### config.mk
export PLATFORM = ihp-sg13g2
export DESIGN_NAME = result_collector
export DESIGN_NICKNAME = d
export VERILOG_FILES = /design/src/rtl/mm_pkg.sv /design/src/rtl/res_fifo.sv /design/src/rtl/result_collector.sv
export SDC_FILE = /design/constraint.sdc
export NUM_CORES = 1
export LEC_CHECK = 0
export BUFFER_PORTS_ARGS = -buffer_cell sg13g2_buf_2
export CORE_MARGIN = 17
export CORE_UTILIZATION = 45
export DETAILED_ROUTE_END_ITERATION = 8
export PLACE_DENSITY = 0.77
export SLEW_MARGIN = 20
export SYNTH_ARGS = -nofsm -noshare
export SYNTH_HDL_FRONTEND = slang
export SYNTH_SLANG_ARGS = --single-unit
### constraint.sdc
create_clock -name clk -period 1.3 [get_ports clk]
set_input_delay 0.195 -clock clk [delete_from_list [all_inputs] [get_ports clk]]
set_output_delay 0.195 -clock clk [all_outputs]
set_load 0.01 [all_outputs]
### src/rtl/mm_pkg.sv
// Shared types for the result collector: dimension width, FSM states and buffer entry layout.
package mm_pkg;

  localparam int DATA_W_DEF = 10;
  localparam int DIM_W      = 2;
  localparam int CNT_W      = 2 * DIM_W;

  typedef enum logic [1:0] {
    ST_IDLE    = 2'd0,
    ST_COLLECT = 2'd1,
    ST_DRAIN   = 2'd2,
    ST_DONE    = 2'd3
  } state_e;

  typedef struct packed {
    logic [DIM_W-1:0] row;
    logic [DIM_W-1:0] col;
  } tag_t;

  // Buffer entry at the default element width; wider builds pack {data, tag} the same way.
  typedef struct packed {
    logic [DATA_W_DEF-1:0] data;
    tag_t                  tag;
  } entry_t;

  function automatic logic is_last(input tag_t t, input logic [DIM_W-1:0] rw,
                                   input logic [DIM_W-1:0] cx);
    return (t.row == rw - DIM_W'(1)) && (t.col == cx - DIM_W'(1));
  endfunction

endpackage

### src/rtl/res_fifo.sv
// Circular buffer of DEPTH entries (any DEPTH >= 1) with full/empty and same-cycle push/pop.
module res_fifo #(
  parameter int W     = 14,
  parameter int DEPTH = 4
) (
  input  logic         clk,
  input  logic         clr_n,
  input  logic         push,
  input  logic         pop,
  input  logic [W-1:0] wr_data,
  output logic [W-1:0] rd_data,
  output logic         full,
  output logic         empty
);
  localparam int PW = (DEPTH > 1) ? $clog2(DEPTH) : 1;
  localparam int CW = $clog2(DEPTH + 1);

  logic [W-1:0]  r_mem [DEPTH];
  logic [PW-1:0] r_wr, r_rd;
  logic [CW-1:0] r_cnt;
  logic          w_do_push, w_do_pop;

  assign full      = (r_cnt == CW'(DEPTH));
  assign empty     = (r_cnt == '0);
  assign w_do_pop  = pop && !empty;
  assign w_do_push = push && (!full || w_do_pop);
  assign rd_data   = r_mem[r_rd];

  // Storage needs no reset: reads are only meaningful while the count is non-zero.
  always_ff @(posedge clk) begin
    if (w_do_push) r_mem[r_wr] <= wr_data;
  end

  always_ff @(posedge clk) begin
    if (!clr_n) begin
      r_wr  <= '0;
      r_rd  <= '0;
      r_cnt <= '0;
    end else begin
      if (w_do_push) r_wr <= (r_wr == PW'(DEPTH - 1)) ? '0 : r_wr + PW'(1);
      if (w_do_pop)  r_rd <= (r_rd == PW'(DEPTH - 1)) ? '0 : r_rd + PW'(1);
      case ({w_do_push, w_do_pop})
        2'b10:   r_cnt <= r_cnt + CW'(1);
        2'b01:   r_cnt <= r_cnt - CW'(1);
        default: r_cnt <= r_cnt;
      endcase
    end
  end

endmodule

### src/rtl/result_collector.sv
// Tags a row-major result stream with (row, col), buffers it and hands it downstream.
// Optional running maximum of accepted elements: define RESULT_MAX_TRACK_EN.
module result_collector
  import mm_pkg::*;
#(
  parameter int DATA_W = DATA_W_DEF,
  parameter int DEPTH  = 4
) (
  input  logic              clk,
  input  logic              clear_mem_n,
  input  logic              start,
  input  logic [DIM_W-1:0]  row_w,
  input  logic [DIM_W-1:0]  col_x,
  input  logic [DATA_W-1:0] res_in,
  input  logic              res_in_valid,
  output logic [DATA_W-1:0] out_data,
  output logic [DIM_W-1:0]  out_row,
  output logic [DIM_W-1:0]  out_col,
  output logic              out_valid,
  input  logic              out_ready,
  output logic              out_last,
  output logic              busy,
  output logic              done,
  output logic              overflow
`ifdef RESULT_MAX_TRACK_EN
  ,
  output logic [DATA_W-1:0] res_max
`endif
);
  localparam int ENT_W = DATA_W + 2 * DIM_W;

  state_e           r_state;
  logic [DIM_W-1:0] r_row_w, r_col_x, r_row, r_col;
  logic [CNT_W-1:0] r_expected, r_count;
  logic             r_busy, r_done, r_overflow;
  logic             w_full, w_empty, w_pop, w_push, w_drop, w_start_ok, w_last;
  logic [ENT_W-1:0] w_wr_ent, w_rd_ent;
  tag_t             w_rd_tag;

  assign w_pop      = !w_empty && out_ready;
  assign w_push     = (r_state == ST_COLLECT) && res_in_valid && (!w_full || w_pop);
  assign w_drop     = (r_state == ST_COLLECT) && res_in_valid && w_full && !w_pop;
  assign w_start_ok = (r_state == ST_IDLE) && start && (row_w != '0) && (col_x != '0);
  assign w_wr_ent   = {res_in, r_row, r_col};
  assign w_rd_tag   = tag_t'(w_rd_ent[2*DIM_W-1:0]);
  assign w_last     = !w_empty && is_last(w_rd_tag, r_row_w, r_col_x);

  res_fifo #(.W(ENT_W), .DEPTH(DEPTH)) u_fifo (
    .clk     (clk),
    .clr_n   (clear_mem_n),
    .push    (w_push),
    .pop     (w_pop),
    .wr_data (w_wr_ent),
    .rd_data (w_rd_ent),
    .full    (w_full),
    .empty   (w_empty)
  );

  // An empty buffer presents all-zero data and tags.
  assign out_valid = !w_empty;
  assign out_data  = w_empty ? '0 : w_rd_ent[ENT_W-1:2*DIM_W];
  assign out_row   = w_empty ? '0 : w_rd_tag.row;
  assign out_col   = w_empty ? '0 : w_rd_tag.col;
  assign out_last  = w_last;
  assign busy      = r_busy;
  assign done      = r_done;
  assign overflow  = r_overflow;

  always_ff @(posedge clk) begin
    if (!clear_mem_n) begin
      r_state    <= ST_IDLE;
      r_row_w    <= '0;
      r_col_x    <= '0;
      r_row      <= '0;
      r_col      <= '0;
      r_expected <= '0;
      r_count    <= '0;
      r_busy     <= 1'b0;
      r_done     <= 1'b0;
      r_overflow <= 1'b0;
    end else begin
      r_done <= 1'b0;
      case (r_state)
        ST_IDLE: begin
          if (w_start_ok) begin
            r_row_w    <= row_w;
            r_col_x    <= col_x;
            r_expected <= CNT_W'(row_w) * CNT_W'(col_x);
            r_count    <= '0;
            r_row      <= '0;
            r_col      <= '0;
            r_overflow <= 1'b0;
            r_busy     <= 1'b1;
            r_state    <= ST_COLLECT;
          end
        end
        ST_COLLECT: begin
          if (w_drop) r_overflow <= 1'b1;
          // Only accepted elements advance the tags and the job count.
          if (w_push) begin
            r_count <= r_count + CNT_W'(1);
            if (r_col == r_col_x - DIM_W'(1)) begin
              r_col <= '0;
              r_row <= r_row + DIM_W'(1);
            end else begin
              r_col <= r_col + DIM_W'(1);
            end
            if (r_count + CNT_W'(1) == r_expected) r_state <= ST_DRAIN;
          end
        end
        ST_DRAIN: begin
          if (w_pop && w_last) begin
            r_busy  <= 1'b0;
            r_done  <= 1'b1;
            r_state <= ST_DONE;
          end
        end
        ST_DONE: r_state <= ST_IDLE;
        default: begin
          r_busy  <= 1'b0;
          r_state <= ST_IDLE;
        end
      endcase
    end
  end

`ifdef RESULT_MAX_TRACK_EN
  logic [DATA_W-1:0] r_res_max;

  always_ff @(posedge clk) begin
    if (!clear_mem_n) r_res_max <= '0;
    else if (w_start_ok) r_res_max <= '0;
    else if (w_push && (res_in > r_res_max)) r_res_max <= res_in;
    else r_res_max <= r_res_max;
  end

  assign res_max = r_res_max;
`endif

endmodule

Yosys cells after proc, flatten, opt, wreduce, memory -nomap -nowiden
Memory sizes are Yosys's and may differ from the RTL's. A register that Yosys moved wholly into a read port is not among the register bits. Cells that the tools add are included.

Output and inout bits: 19. Memories kept: 1. Register bits: 28. Memory bits (writable): 56.

Memories: u_fifo.r_mem (words 4, bits a word 14, rd ports 1, clocked after memory_dff 1, write ports 1, line res_fifo.sv:18) `logic [W-1:0] r_mem [DEPTH];`.

$add $sub $neg: 9. Mux-type cells: 32. Eq/ne operators: 18. Multiply operators: 1. Reductions and logical operators: 32.

Operator list (number): two-way mux 2 bit (15); logical AND 1 bit (13); equality test 2 bit (second input constant) (5); two-way mux 10 bit (1); nonzero test 2 bit (5); AND reduction 3 bit (3); adder 2 x 1 -> 2 bit (second input constant) (4); two-way mux 4 bit (2); one-hot mux 2 bit (2 select lines) (2); one-hot mux 2 bit (4 select lines) (1); one-hot mux 4 bit (2 select lines) (1); AND reduction 4 bit (2); two-way mux 1 bit (7); equality test 2 bit (3); inequality test 2 x 1 -> 1 bit (second input constant) (3); inequality test 2 bit (second input constant) (3); one-hot mux 3 bit (2 select lines) (1); adder 4 x 1 -> 4 bit (second input constant) (1); equality test 2 x 1 -> 1 bit (second input constant) (2); equality test 4 bit (1); multiplier 2 x 2 -> 4 bit (1); one-hot mux 1 bit (2 select lines) (2); AND reduction 2 bit (2); subtractor 2 x 1 -> 2 bit (second input constant) (2); other kinds (7) (10).

Logic depth before layout (Yosys ltp)
Gate-level depths: netlist of run 1.

Word-level depth: 8. Gate-level depth with buffers: 9.

By module
A second synthesis of run 1 with hierarchy kept.

Cells, all modules: 345. Area, all modules: 7732.9 sq um.

By module, submodules not included: res_fifo (cells each 193, seq. area each 3184.3 sq um, area an instance 5403.2 sq um, instances 1); result_collector (cells each 152, seq. area each 1028.8 sq um, area an instance 2329.7 sq um, instances 1).

Worst setup path after synthesis of run 1
OpenSTA, ideal clock, no wires.

Kind: input to register. From: in col_x[0]. To: mem u_fifo.r_mem[1][3]. Arrival time: 1214 ps. Buffers on the path: 2. Required time: 1178 ps. Setup slack: -36 ps. Stages: 8. Cell sequence: or2_1 nand4_1 a21o_1 nor3_2 nor2b_1 buf_4 buf_8 mux2_1.

RTL lines: start: declaration (line result_collector.sv:13) `input logic [DIM_W-1:0] col_x,`; end: declaration (line res_fifo.sv:18).

==> summary.txt, run 1 <==
Global route
  – First-pass GRT wire length: 21.12 mm
  – Pin count of the biggest net entering global routing: 17
  – Total Routing Usage GR: 0.06911
  – Remaining Overflow, GRT: 0
  – Vias in the first global route: 3340
  – Initial antenna violation count: 0

Power and ir drop
  – Sw Share: 0.1659
  – LEAKAGE: 500.0 nW
  – Pwr Total: 0.006211 W
  – Reg power frac: 0.638
  – Maximum vdd drop: 4.810 mV
  – Internal: 0.005180 W
  – Power share of the clock group: 0.266
  – Pwr dens: 638.4 mW/mm^2
  – NetSw: 0.001030 W
  – Combinational power share: 0.096

Clocking
  – CTS Hold Bufs: 0
  – # clock sinks: 86
  – TritonCTS clock tree: built
  – Worst-case clock buffer depth: 2
  – # H-tree levels: 4
  – Root buffer cell: buf_4
  – CTS buffer count: 17
  – Later-pin clock latency in the skew report: 0.34 ns
  – CTS clock-pin slew for the worst setup and hold paths: 0.04 ns

STA
  – Endpoints failing setup: 18
  – Worst Tran Pin Value: 0.2422 ns
  – Final setup margin: -0.3254 ns
  – Max-fanout violation count: 1
  – Final Critical Period: 1.625 ns
  – Fin crit share: 1.250
  – Hold Vio Cnt, Final: 0
  – Worst Skew: 0.004071 ns
  – RSZ-0062 raised after global routing: true
  – Max Clock Freq: 615.2 MHz
  – Max-slew violation count: 0
  – Slew Limit Headroom: 0.9034

Finish
  – Ant. Diodes: 0
  – Post-route insts no fill: 552
  – Fillcell total: 877
  – Share of cells above drive strength 1: 0.1848
  – Post-route cell area: 0.009729 mm^2
  – Commonest cells after routing, fill and taps aside: tiehi, dfrbpq_1, mux2_1
  – Most common cell after layout, fill and taps aside: tiehi
  – Layout overhead on the synthesized area: 25.54%
  – Final-stage net count: 563

Route
  – Wirelength per Cell: 23.81 um
  – Initial DRC Count: 166
  – DRC violations left: 0
  – Final ANT Viol Nets: 0
  – Routed length on Metal4: 235 um
  – DR vias: 3047
  – DRT Metal2 WL: 7.499 mm
  – Vias per inst: 5.520
  – Pre-Repair DR Iteration Count: 4
  – Total Wirelength: 13.15 mm
  – Metal3 wire len: 5.410 mm

Synth
  – Syn_area_per_cell: 21.06 um^2
  – Netlist Area Pre-Place: 0.007749 mm^2
  – Post-synthesis sequential area ratio: 0.5437
  – Xor-xnor portion of the synthesized cell area: 0.02248
  – Mux cell area share after synthesis: 0.2070
  – Post-synthesis simple-gate area fraction: 0.1337
  – Largest family of logic cells by synthesized area: multiplexers
  – Yosys warning count: 1
  – Post-synthesis compound-gate area fraction: 0.05266
  – #FFs+latches synth: 86
  – Yosys cell types: 32
  – Mapped Cells: 368

Placed design
  – Setup WS pre-CTS: -0.1206 ns
  – Number of port buffers: 37
  – GPL Wtd Cong: 0.4833
  – DP HPWL: 9.754 mm
  – Dpl cell area: 0.008930 mm^2
  – Placed Cells: 515

Worst hold path
  – Hold Path Class: in2reg
  – Hold path depth: 3
  – Critical hold path startpoint: clear_mem_n
  – Worst Hold Path EP: u_fifo.r_cnt[2]

Critical path
  – Arrival time worst endpoint: 1.43 ns
  – Setup crit end kind: output pin
  – Startpoint types: flip-flop
  – Category of the most critical setup path: reg2out
  – Reg2Reg Depth: 9
  – Critical path required time: 1.11 ns
  – R2r setup slk: -0.08 ns
  – Critical-path maximum fanout: 3
  – R2r endpoint: busy

Flow run
  – Max Cap Viol: 0

Floorplan
  – Die H: 165.2 um
  – Die X: 165.2 um
  – IO Pins: 38
  – # rows: 34
  – Well Taps: 0
  – Die area: 0.02730 mm^2
  – Core box area: 0.01678 mm^2
  – Initial Util: 0.4618

Outcome
  – Violated checks: max-fanout violations, negative setup slack
  – Status: finished, violations left
-- routing by layer --
| layer | global-route usage | share of wire |
|---|---|---|
| Metal3 | 0.1055 | 0.41 |
| Metal5 | 0 | 0 |
| Metal4 | 0 | 0.018 |
| Metal2 | 0.1792 | 0.57 |
-- cell usage after synthesis (all sizes together) --
library cell / count / area (um^2)
o21ai: 11 / 99.79
nor3: 7 / 78.02
nand2b: 10 / 90.72
and2: 20 / 181.4
buf: 27 / 266.7
nor2b: 5 / 45.36
nand3: 5 / 45.36
a21o: 3 / 38.10
xnor2: 6 / 87.09
tiehi: 1 / 7.258
a21oi: 20 / 186.9
nand2: 28 / 210.5
dfrbpq: 86 / 4213
a22oi: 5 / 54.24
mux4: 14 / 533.4
mux2: 59 / 1070
nor4: 1 / 10.89
a221oi: 2 / 29.03
nand4: 6 / 65.32
inv: 7 / 39.92
xor2: 6 / 87.09
nor2: 30 / 217.7
nand3b: 1 / 12.70
and4: 1 / 14.52
or2: 7 / 63.50
-- power by group through the flow --
stage / combinational, W / clock [W] / sequential, W
after floorplan: 0.000442 / 0 / 0.00396
after global placement: 0.000538 / 0 / 0.00399
after detailed placement: 0.000548 / 0 / 0.00400
after CTS: 0.000559 / 0.00169 / 0.00396
after global routing: 0.000649 / 0.00179 / 0.00398
final: 0.000595 / 0.00165 / 0.00396
-- kinds of logic after synthesis --
| kind of cell | Yosys count |
|---|---|
| buffers and inverters | 34 |
| xor gates and xnor gates | 12 |
| muxes | 73 |
| and+or+nand+nor | 121 |
| AOI/OAI and AO/OA | 41 |
| DFF | 86 |
| other | 1 |
-- state kept, by name (all words and copies together) (netlist names), named ones only --
| signal | count |
|---|---|
| r_row_w | 2 |
| done | 1 |
| u_fifo.r_cnt | 3 |
| r_state | 2 |
| r_row | 2 |
| r_col | 2 |
| u_fifo.r_rd | 2 |
| r_count | 4 |
| busy | 1 |
| u_fifo.r_wr | 2 |
| overflow | 1 |
| r_expected | 4 |
| r_col_x | 2 |
| u_fifo.r_mem | 56 |
-- worst max path at each step --
stage                         endpoint  slack, ns  cells past startpoint
finish                        out_last      -0.33                      7
global route                  out_last      -0.43                      7
CTS                           out_last      -0.35                      7
detailed placement                busy      -0.12                      7
global placement                  busy      -0.14                      7
floorplan           u_fifo.r_mem[1][3]      -0.01                      9
-- stage by stage --
step                TNS, ns    util  hold slack (ns)
floorplan           -0.1072       -           0.2800
global placement     -1.553  0.5322           0.2968
detailed placement   -2.454  0.5322           0.3010
CTS                  -2.471  0.5656          0.02261
global route         -6.392  0.5798          0.01252
finish               -2.050  0.5798          0.04532
-- what timing repair did --
action | 4_1_cts | 5_1_grt
endpoints found under the setup margin | 21 | 80
resized for setup | 20 | 26
setup buffers | 5 | 8
pin swaps | 3 | 9
hold endpoints to repair | 0 | 0
-- area by class of cell --
type	instances	area (um^2)	area share
flip-flops and latches	86	4222	0.4340
multi-input cells	247	3239	0.3329
repair buffers	99	1145	0.1177
tie cells	86	624.2	0.06416
clock buffers	17	391.9	0.04028
clock inverters	10	54.43	0.005595
inverters	7	52.62	0.005408
-- worst max-delay path, stage by stage, from the launching register on --
cell,delay (ns)
dfrbpq_2,0.21
buf_4,0.12
mux4_1,0.28
nand2b_1,0.10
mux2_1,0.13
nor2_2,0.07
and2_1,0.11
buf_2,0.09
No activity file was read; power rests on OpenSTA's default activity.
==> run 2: changes to the inputs <==
--- a/config.mk
+++ b/config.mk
@@ -7,9 +7,10 @@
 export LEC_CHECK = 0
 export BUFFER_PORTS_ARGS = -buffer_cell sg13g2_buf_2
 export CORE_MARGIN = 17
-export CORE_UTILIZATION = 45
+export CORE_UTILIZATION = 40
 export DETAILED_ROUTE_END_ITERATION = 8
-export PLACE_DENSITY = 0.77
+export PLACE_DENSITY = 0.71
+export RECOVER_POWER = 50
 export SLEW_MARGIN = 20
 export SYNTH_ARGS = -nofsm -noshare
 export SYNTH_HDL_FRONTEND = slang
==> summary.txt, run 2 (synthesis results as in run 1) <==
Outcome
  – Status: finished, violations left (unchanged)
  – Violated checks: max-fanout violations, negative setup slack (unchanged)

Finish
  – Max reg flops: 56 (unchanged)
  – Commonest cells after routing, fill and taps aside: tiehi, dfrbpq_1, mux2_1 (unchanged)
  – Top flop regs: u_fifo.r_mem (56), r_count (4), r_expected (4) (unchanged)
  – Layout overhead on the synthesized area: 30.27% (was 25.54%)
  – Share of cells above drive strength 1: 0.1667 (was 0.1848)
  – Post-route cell area: 0.01010 mm^2 (was 0.009729 mm^2)
  – Most common cell after layout, fill and taps aside: tiehi (unchanged)
  – Top reg by flops: u_fifo.r_mem (unchanged)
  – Post-route insts no fill: 564 (was 552)
  – Final Util: 0.5348 (was 0.5798)
  – Ant. Diodes: 0 (unchanged)
  – Final-stage net count: 575 (was 563)

STA
  – Final setup margin: -0.2743 ns (was -0.3254 ns)
  – Endpoints failing setup: 43 (was 18)
  – Worst Skew: 0.008580 ns (was 0.004071 ns)
  – Max Clock Freq: 635.2 MHz (was 615.2 MHz)
  – Max-fanout violation count: 1 (unchanged)
  – Fin crit share: 1.211 (was 1.250)
  – Slew Limit Headroom: 0.9181 (was 0.9034)
  – Final Critical Period: 1.574 ns (was 1.625 ns)
  – Max-slew violation count: 0 (unchanged)
  – RSZ-0062 raised after global routing: true (unchanged)
  – Worst Tran Pin Value: 0.2054 ns (was 0.2422 ns)
  – Hold Vio Cnt, Final: 0 (unchanged)

Critical path
  – Reg2Reg Depth: 10 (was 9)
  – Crit-path cells: buf_8 > mux4_1 > xor2_1 > mux2_1 > nor2_2 > and2_1 > buf_2 (was buf_4 > mux4_1 > nand2b_1 > mux2_1 > nor2_2 > and2_1 > buf_2)
  – Critical path required time: 1.11 ns (about the same)
  – Critical path's slowest cell: mux4_1 (unchanged)
  – Arrival time worst endpoint: 1.38 ns (was 1.43 ns)
  – CP max stage delay: 0.26 ns (was 0.28 ns)
  – Category of the most critical setup path: reg2out (unchanged)
  – Startpoint types: flip-flop (unchanged)
  – Setup crit end kind: output pin (unchanged)
  – Critical-path maximum fanout: 6 (was 3)

Route
  – DR vias: 3035 (was 3047)
  – Wirelength per Cell: 23.45 um (was 23.81 um)
  – Pre-Repair DR Iteration Count: 4 (unchanged)
  – Final ANT Viol Nets: 0 (unchanged)
  – DRC violations left: 0 (unchanged)
  – Vias per inst: 5.381 (was 5.520)
  – Total Wirelength: 13.22 mm (was 13.15 mm)
  – Initial DRC Count: 134 (was 166)

Placed design
  – Number of port buffers: 37 (unchanged)
  – Setup WS pre-CTS: -0.1593 ns (was -0.1206 ns)
  – Placed Cells: 520 (was 515)
  – GPL Wtd Cong: 0.4839 (was 0.4833)
  – DP HPWL: 9.662 mm (was 9.754 mm)
  – Dpl cell area: 0.008925 mm^2 (was 0.008930 mm^2)

Global route
  – First-pass GRT wire length: 20.87 mm (was 21.12 mm)
  – Pin count of the biggest net entering global routing: 17 (unchanged)
  – Vias in the first global route: 3276 (was 3340)
  – Remaining Overflow, GRT: 0 (unchanged)
  – Initial antenna violation count: 0 (unchanged)
  – Total Routing Usage GR: 0.06078 (was 0.06911)

Floorplan
  – IO Pins: 38 (unchanged)
  – Core box area: 0.01888 mm^2 (was 0.01678 mm^2)
  – Well Taps: 0 (unchanged)
  – # rows: 36 (was 34)
  – Die area: 0.02999 mm^2 (was 0.02730 mm^2)
  – Die X: 173.2 um (was 165.2 um)
  – Die H: 173.2 um (was 165.2 um)
  – Initial Util: 0.4105 (was 0.4618)

Clocking
  – CTS clock-pin slew for the worst setup and hold paths: 0.03 ns (was 0.04 ns)
  – TritonCTS clock tree: built (unchanged)
  – Root buffer cell: buf_8 (was buf_4)
  – Worst-case clock buffer depth: 2 (unchanged)
  – CTS buffer count: 17 (unchanged)
  – CTS Hold Bufs: 0 (unchanged)
  – Later-pin clock latency in the skew report: 0.30 ns (was 0.34 ns)
  – # clock sinks: 86 (unchanged)
  – # H-tree levels: 4 (unchanged)

Power and ir drop
  – Pwr dens: 718.6 mW/mm^2 (was 638.4 mW/mm^2)
  – Maximum vdd drop: 6.104 mV (was 4.810 mV)
  – LEAKAGE: 616.5 nW (was 500.0 nW)
  – Pwr Total: 0.007255 W (was 0.006211 W)

Worst hold path
  – Hold path depth: 3 (unchanged)
  – Hold Path Class: in2reg (unchanged)
  – Critical hold path startpoint: clear_mem_n (unchanged)

Flow run
  – Max Cap Viol: 0 (unchanged)
run 2: cell count changes in the layout (fill, tap and decap cells not counted), sizes merged:
cell / change
buf: +12
run 2: area by class of cell:
cell class	count	area, um^2
clock inverters	10	54.43
inverters	7	63.50
repair buffers	111	1147
multi-input cells	247	3239
clock buffers	17	749.3
fillers	1025	8782
flip-flops and latches	86	4218
tie cells	86	624.2
run 2: through the flow:
step	setup TNS [ns]	hold slack [ns]
global placement	-2.463	0.2960
finish	-2.225	0.1017
global route	-7.746	0.08485
floorplan	-0.1072	0.2800
detailed placement	-3.460	0.3046
CTS	-1.661	0.08805
run 2: final timing paths:
check                                   to  slack [ns]
worst max register to register        busy       -0.13
worst min-delay path                  busy        0.10
worst min register to register  r_row_w[1]        0.31
worst max-delay path              out_last       -0.27
run 2: power breakdown:
| group | total [W] | switching [W] | internal [W] |
|---|---|---|---|
| registers | 0.00396 | 0.0000818 | 0.00388 |
| clock network | 0.00271 | 0.000847 | 0.00186 |
| logic | 0.000582 | 0.000242 | 0.000340 |
run 2: per-layer routing:
layer | routed length, um | track usage
Metal4 | 239 | 0.0007492
Metal3 | 5318 | 0.08918
Metal2 | 7666 | 0.1623
Metal5 | 0 | 0
run 2: critical path, delay by kind of cell (launching register included):
family / cells / cell delay, ns
multiplexers: 2 / 0.45
flip-flops: 1 / 0.19
buffers and inverters: 2 / 0.18
AND/OR/NAND/NOR: 2 / 0.17
XOR/XNOR: 1 / 0.11
run 2: what timing repair did:
item,CTS,global route
gates cloned,0,0
setup buffers,7,28
pin swaps,4,8
gates resized for setup,20,30
endpoints found under the setup margin,32,80
==> run 3: changes to the inputs <==
--- a/config.mk
+++ b/config.mk
@@ -9,9 +9,10 @@
 export CORE_MARGIN = 17
 export CORE_UTILIZATION = 40
 export DETAILED_ROUTE_END_ITERATION = 8
-export PLACE_DENSITY = 0.71
+export PLACE_DENSITY = 0.69
 export RECOVER_POWER = 50
 export SLEW_MARGIN = 20
 export SYNTH_ARGS = -nofsm -noshare
 export SYNTH_HDL_FRONTEND = slang
+export SYNTH_HIERARCHICAL = 1
 export SYNTH_SLANG_ARGS = --single-unit
==> constraint.sdc (replaced) <==
create_clock -name clk -period 1.95 [get_ports clk]
set_input_delay 0.2925 -clock clk [delete_from_list [all_inputs] [get_ports clk]]
set_output_delay 0.2925 -clock clk [all_outputs]
set_load 0.01 [all_outputs]
==> summary.txt, run 3 <==
STA
  – Worst Skew: 0.007664 ns (was 0.008580 ns)
  – Slew Limit Headroom: 0.8767 (was 0.9181)
  – Hold Vio Cnt, Final: 0 (unchanged)
  – Max-slew violation count: 0 (unchanged)
  – Max Clock Freq: 566.1 MHz
  – Final Critical Period: 1.767 ns
  – RSZ-0062 raised after global routing: false (was true)
  – Max-fanout violation count: 1 (unchanged)
  – Worst Tran Pin Value: 0.3090 ns (was 0.2054 ns)
  – Setup_tns: 0 ns (was -2.225 ns)
  – Fin crit share: 0.9059
  – Fin Hold WS: 0.2128 ns (was 0.1017 ns)
  – Endpoints failing setup: 0 (was 43)

Route
  – Wirelength per Cell: 24.09 um (was 23.45 um)
  – DRC violations left: 0 (unchanged)
  – Initial DRC Count: 90 (was 134)
  – Final ANT Viol Nets: 0 (unchanged)
  – Vias per inst: 5.386 (was 5.381)
  – Total Wirelength: 12.05 mm (was 13.22 mm)
  – Pre-Repair DR Iteration Count: 4 (unchanged)
  – DR vias: 2693 (was 3035)

Synth
  – Top FF cell, synth: dfrbpq_1 (unchanged)
  – Most common library cells after synthesis: dfrbpq_1, mux2_1, nor2b_1, a21oi_1, nor2_1 (was dfrbpq_1, mux2_1, nor2_1, nand2_1, and2_1)
  – Post-synthesis sequential area ratio: 0.5448 (was 0.5437)
  – Largest cells by area after synthesis: dfrbpq_1, mux2_1, mux4_1 (unchanged)
  – Yosys warning count: 4 (was 1)
  – Mapped Cells: 345 (was 368)
  – Most common cell in the netlist: dfrbpq_1 (unchanged)
  – Yosys cell types: 33 (was 32)
  – Top cell type by total area after synthesis: dfrbpq_1 (unchanged)
  – Netlist Area Pre-Place: 0.007733 mm^2 (was 0.007749 mm^2)
  – #FFs+latches synth: 86 (unchanged)
  – Share of the synthesized area in the top cell type: 0.5448 (was 0.5437)
  – Syn_area_per_cell: 22.41 um^2 (was 21.06 um^2)

Power and ir drop
  – Pwr dens: 505.3 mW/mm^2 (was 718.6 mW/mm^2)
  – Maximum vdd drop: 4.130 mV (was 6.104 mV)
  – LEAKAGE: 652.5 nW (was 616.5 nW)

Clocking
  – TritonCTS clock tree: built (unchanged)
  – # H-tree levels: 4 (unchanged)
  – CTS buffer count: 17 (unchanged)
  – Later-pin clock latency in the skew report: 0.29 ns (was 0.30 ns)
  – CTS Hold Bufs: 0 (unchanged)
  – CTS clock-pin slew for the worst setup and hold paths: 0.03 ns (about the same)
  – Worst-case clock buffer depth: 2 (unchanged)
  – Root buffer cell: buf_8 (unchanged)
  – Setup bufs post-CTS: 0 (was 7)
  – PostCTS Resize Cnt: 0 (was 20)
  – # clock sinks: 86 (unchanged)

Finish
  – Post-route cell area: 0.009380 mm^2 (was 0.01010 mm^2)
  – Layout overhead on the synthesized area: 21.30% (was 30.27%)
  – Max reg flops: 56 (unchanged)
  – Reg area: 0.004215 mm^2 (was 0.004218 mm^2)
  – Commonest cells after routing, fill and taps aside: tiehi, dfrbpq_1, mux2_1 (unchanged)
  – Final-stage net count: 511 (was 575)
  – Top flop regs: u_fifo/r_mem (56), r_count (4), r_expected (4) (was u_fifo.r_mem (56), r_count (4), r_expected (4))
  – Fillcell total: 1035 (was 1025)
  – Share of cells above drive strength 1: 0.1260 (was 0.1667)
  – Top reg by flops: u_fifo/r_mem (was u_fifo.r_mem)
  – Footprint of the multi-input gates: 0.003188 mm^2 (was 0.003239 mm^2)
  – Most common cell after layout, fill and taps aside: tiehi (unchanged)
  – Ant. Diodes: 0 (unchanged)

Floorplan
  – Die X: 173.0 um (was 173.2 um)
  – IO Pins: 38 (unchanged)
  – Well Taps: 0 (unchanged)
  – Die H: 173.0 um (was 173.2 um)
  – Initial Util: 0.4097 (was 0.4105)
  – Core box area: 0.01888 mm^2 (unchanged)
  – # rows: 36 (unchanged)
  – Die area: 0.02994 mm^2 (was 0.02999 mm^2)

Global route
  – Remaining Overflow, GRT: 0 (unchanged)
  – First-pass GRT wire length: 19.32 mm (was 20.87 mm)
  – Total Routing Usage GR: 0.05697 (was 0.06078)
  – Vias in the first global route: 2964 (was 3276)
  – Initial antenna violation count: 0 (unchanged)
  – Pin count of the biggest net entering global routing: 17 (unchanged)

Outcome
  – Status: finished, violations left (unchanged)
  – Violated checks: max-fanout violations (was max-fanout violations, negative setup slack)

Flow run
  – Max Cap Viol: 0 (unchanged)

Critical path
  – Arrival time worst endpoint: 1.94 ns (was 1.38 ns)
  – Critical path required time: 2.12 ns (was 1.11 ns)
  – Critical-path maximum fanout: 8 (was 6)
  – Startpoint types: flip-flop (unchanged)
  – Category of the most critical setup path: reg2reg (was reg2out)
  – Setup crit end kind: flip-flop (was output pin)

Placed design
  – GPL Wtd Cong: 0.5128 (was 0.4839)
  – Number of port buffers: 37 (unchanged)
  – Dpl cell area: 0.008622 mm^2 (was 0.008925 mm^2)
  – DP HPWL: 9.019 mm (was 9.662 mm)

Worst hold path
  – Hold Path Class: in2reg (unchanged)
## run 3: cell types whose count changed after synthesis, moves of 3 or more
cell,before,now
nor2b_1,5,26
a21oi_1,19,16
buf_1,18,6
mux2_2,0,8
nand2_1,26,15
nand2b_1,10,7
a22oi_1,5,1
nor2_1,30,16
xnor2_1,6,12
and2_1,20,12
xor2_1,6,2
## run 3: cell type report
cell class,count,share of cell area
Tie cell,86,0.06654
Clock inverter,10,0.005803
Timing Repair Buffer,61,0.05397
Sequential cell,86,0.4493
Clock buffer,17,0.07988
Inverter,8,0.004642
Multi-Input combinational cell,232,0.3398
## run 3: critical path, cell delays in order, from the launching register on
cell and delay (ns):
dfrbpq_1 0.25, nor3_1 0.09, nand2b_1 0.14, a21oi_1 0.21
o21ai_1 0.19, nor3_1 0.30, buf_2 0.26, mux2_2 0.21
## run 3: cell families (layout without fill, tap and decap cells)
family | count (synthesis) | after routing | synth area share
compound gates | 31 | 31 | 0.03777
xor+xnor | 14 | 14 | 0.02628
buf+inv | 25 | 96 | 0.03825
flops | 86 | 86 | 0.5448
mux | 79 | 79 | 0.2234
other cells | 2 | 86 | 0.001877
simple gates | 108 | 108 | 0.1276
## run 3: path summary, 6_finish.rpt
check | startpoint | to | slack, ns | cells after the start
hold / removal | res_in[3] | u_fifo/r_mem[2][7] | 0.21 | 2
hold reg to reg | overflow | overflow | 0.31 | 2
setup / recovery | u_fifo/r_cnt[2] | u_fifo/r_mem[2][0] | 0.18 | 7
setup reg to reg | u_fifo/r_cnt[2] | u_fifo/r_mem[2][0] | 0.18 | 7
## run 3: layer usage
layer   up-vias  wire (um)  global-route usage
Metal2     1175       6341              0.1378
Metal1     1508          -                   -
Metal5        -          0                   0
Metal4        0         51                   0
Metal3       10       5653             0.09489
## run 3: stage by stage
stage,utilization,std cells,total power [W],setup slack (ns)
after floorplan,-,429,0.002875,0.3591
after global placement,0.4567,473,0.002936,0.4107
after detailed placement,0.4567,473,0.002945,0.3817
after CTS,0.4993,500,0.004771,0.07966
after global routing,0.4969,500,0.004880,0.05353
final,0.4969,500,0.004740,0.1835
## run 3: report_power, final
part | switching (W) | total [W] | internal, W
clock | 0.000575 | 0.00182 | 0.00124
combinational | 0.0000998 | 0.000291 | 0.000191
sequential | 0.0000509 | 0.00263 | 0.00258
total | 0.000726 | 0.00474 | 0.00401
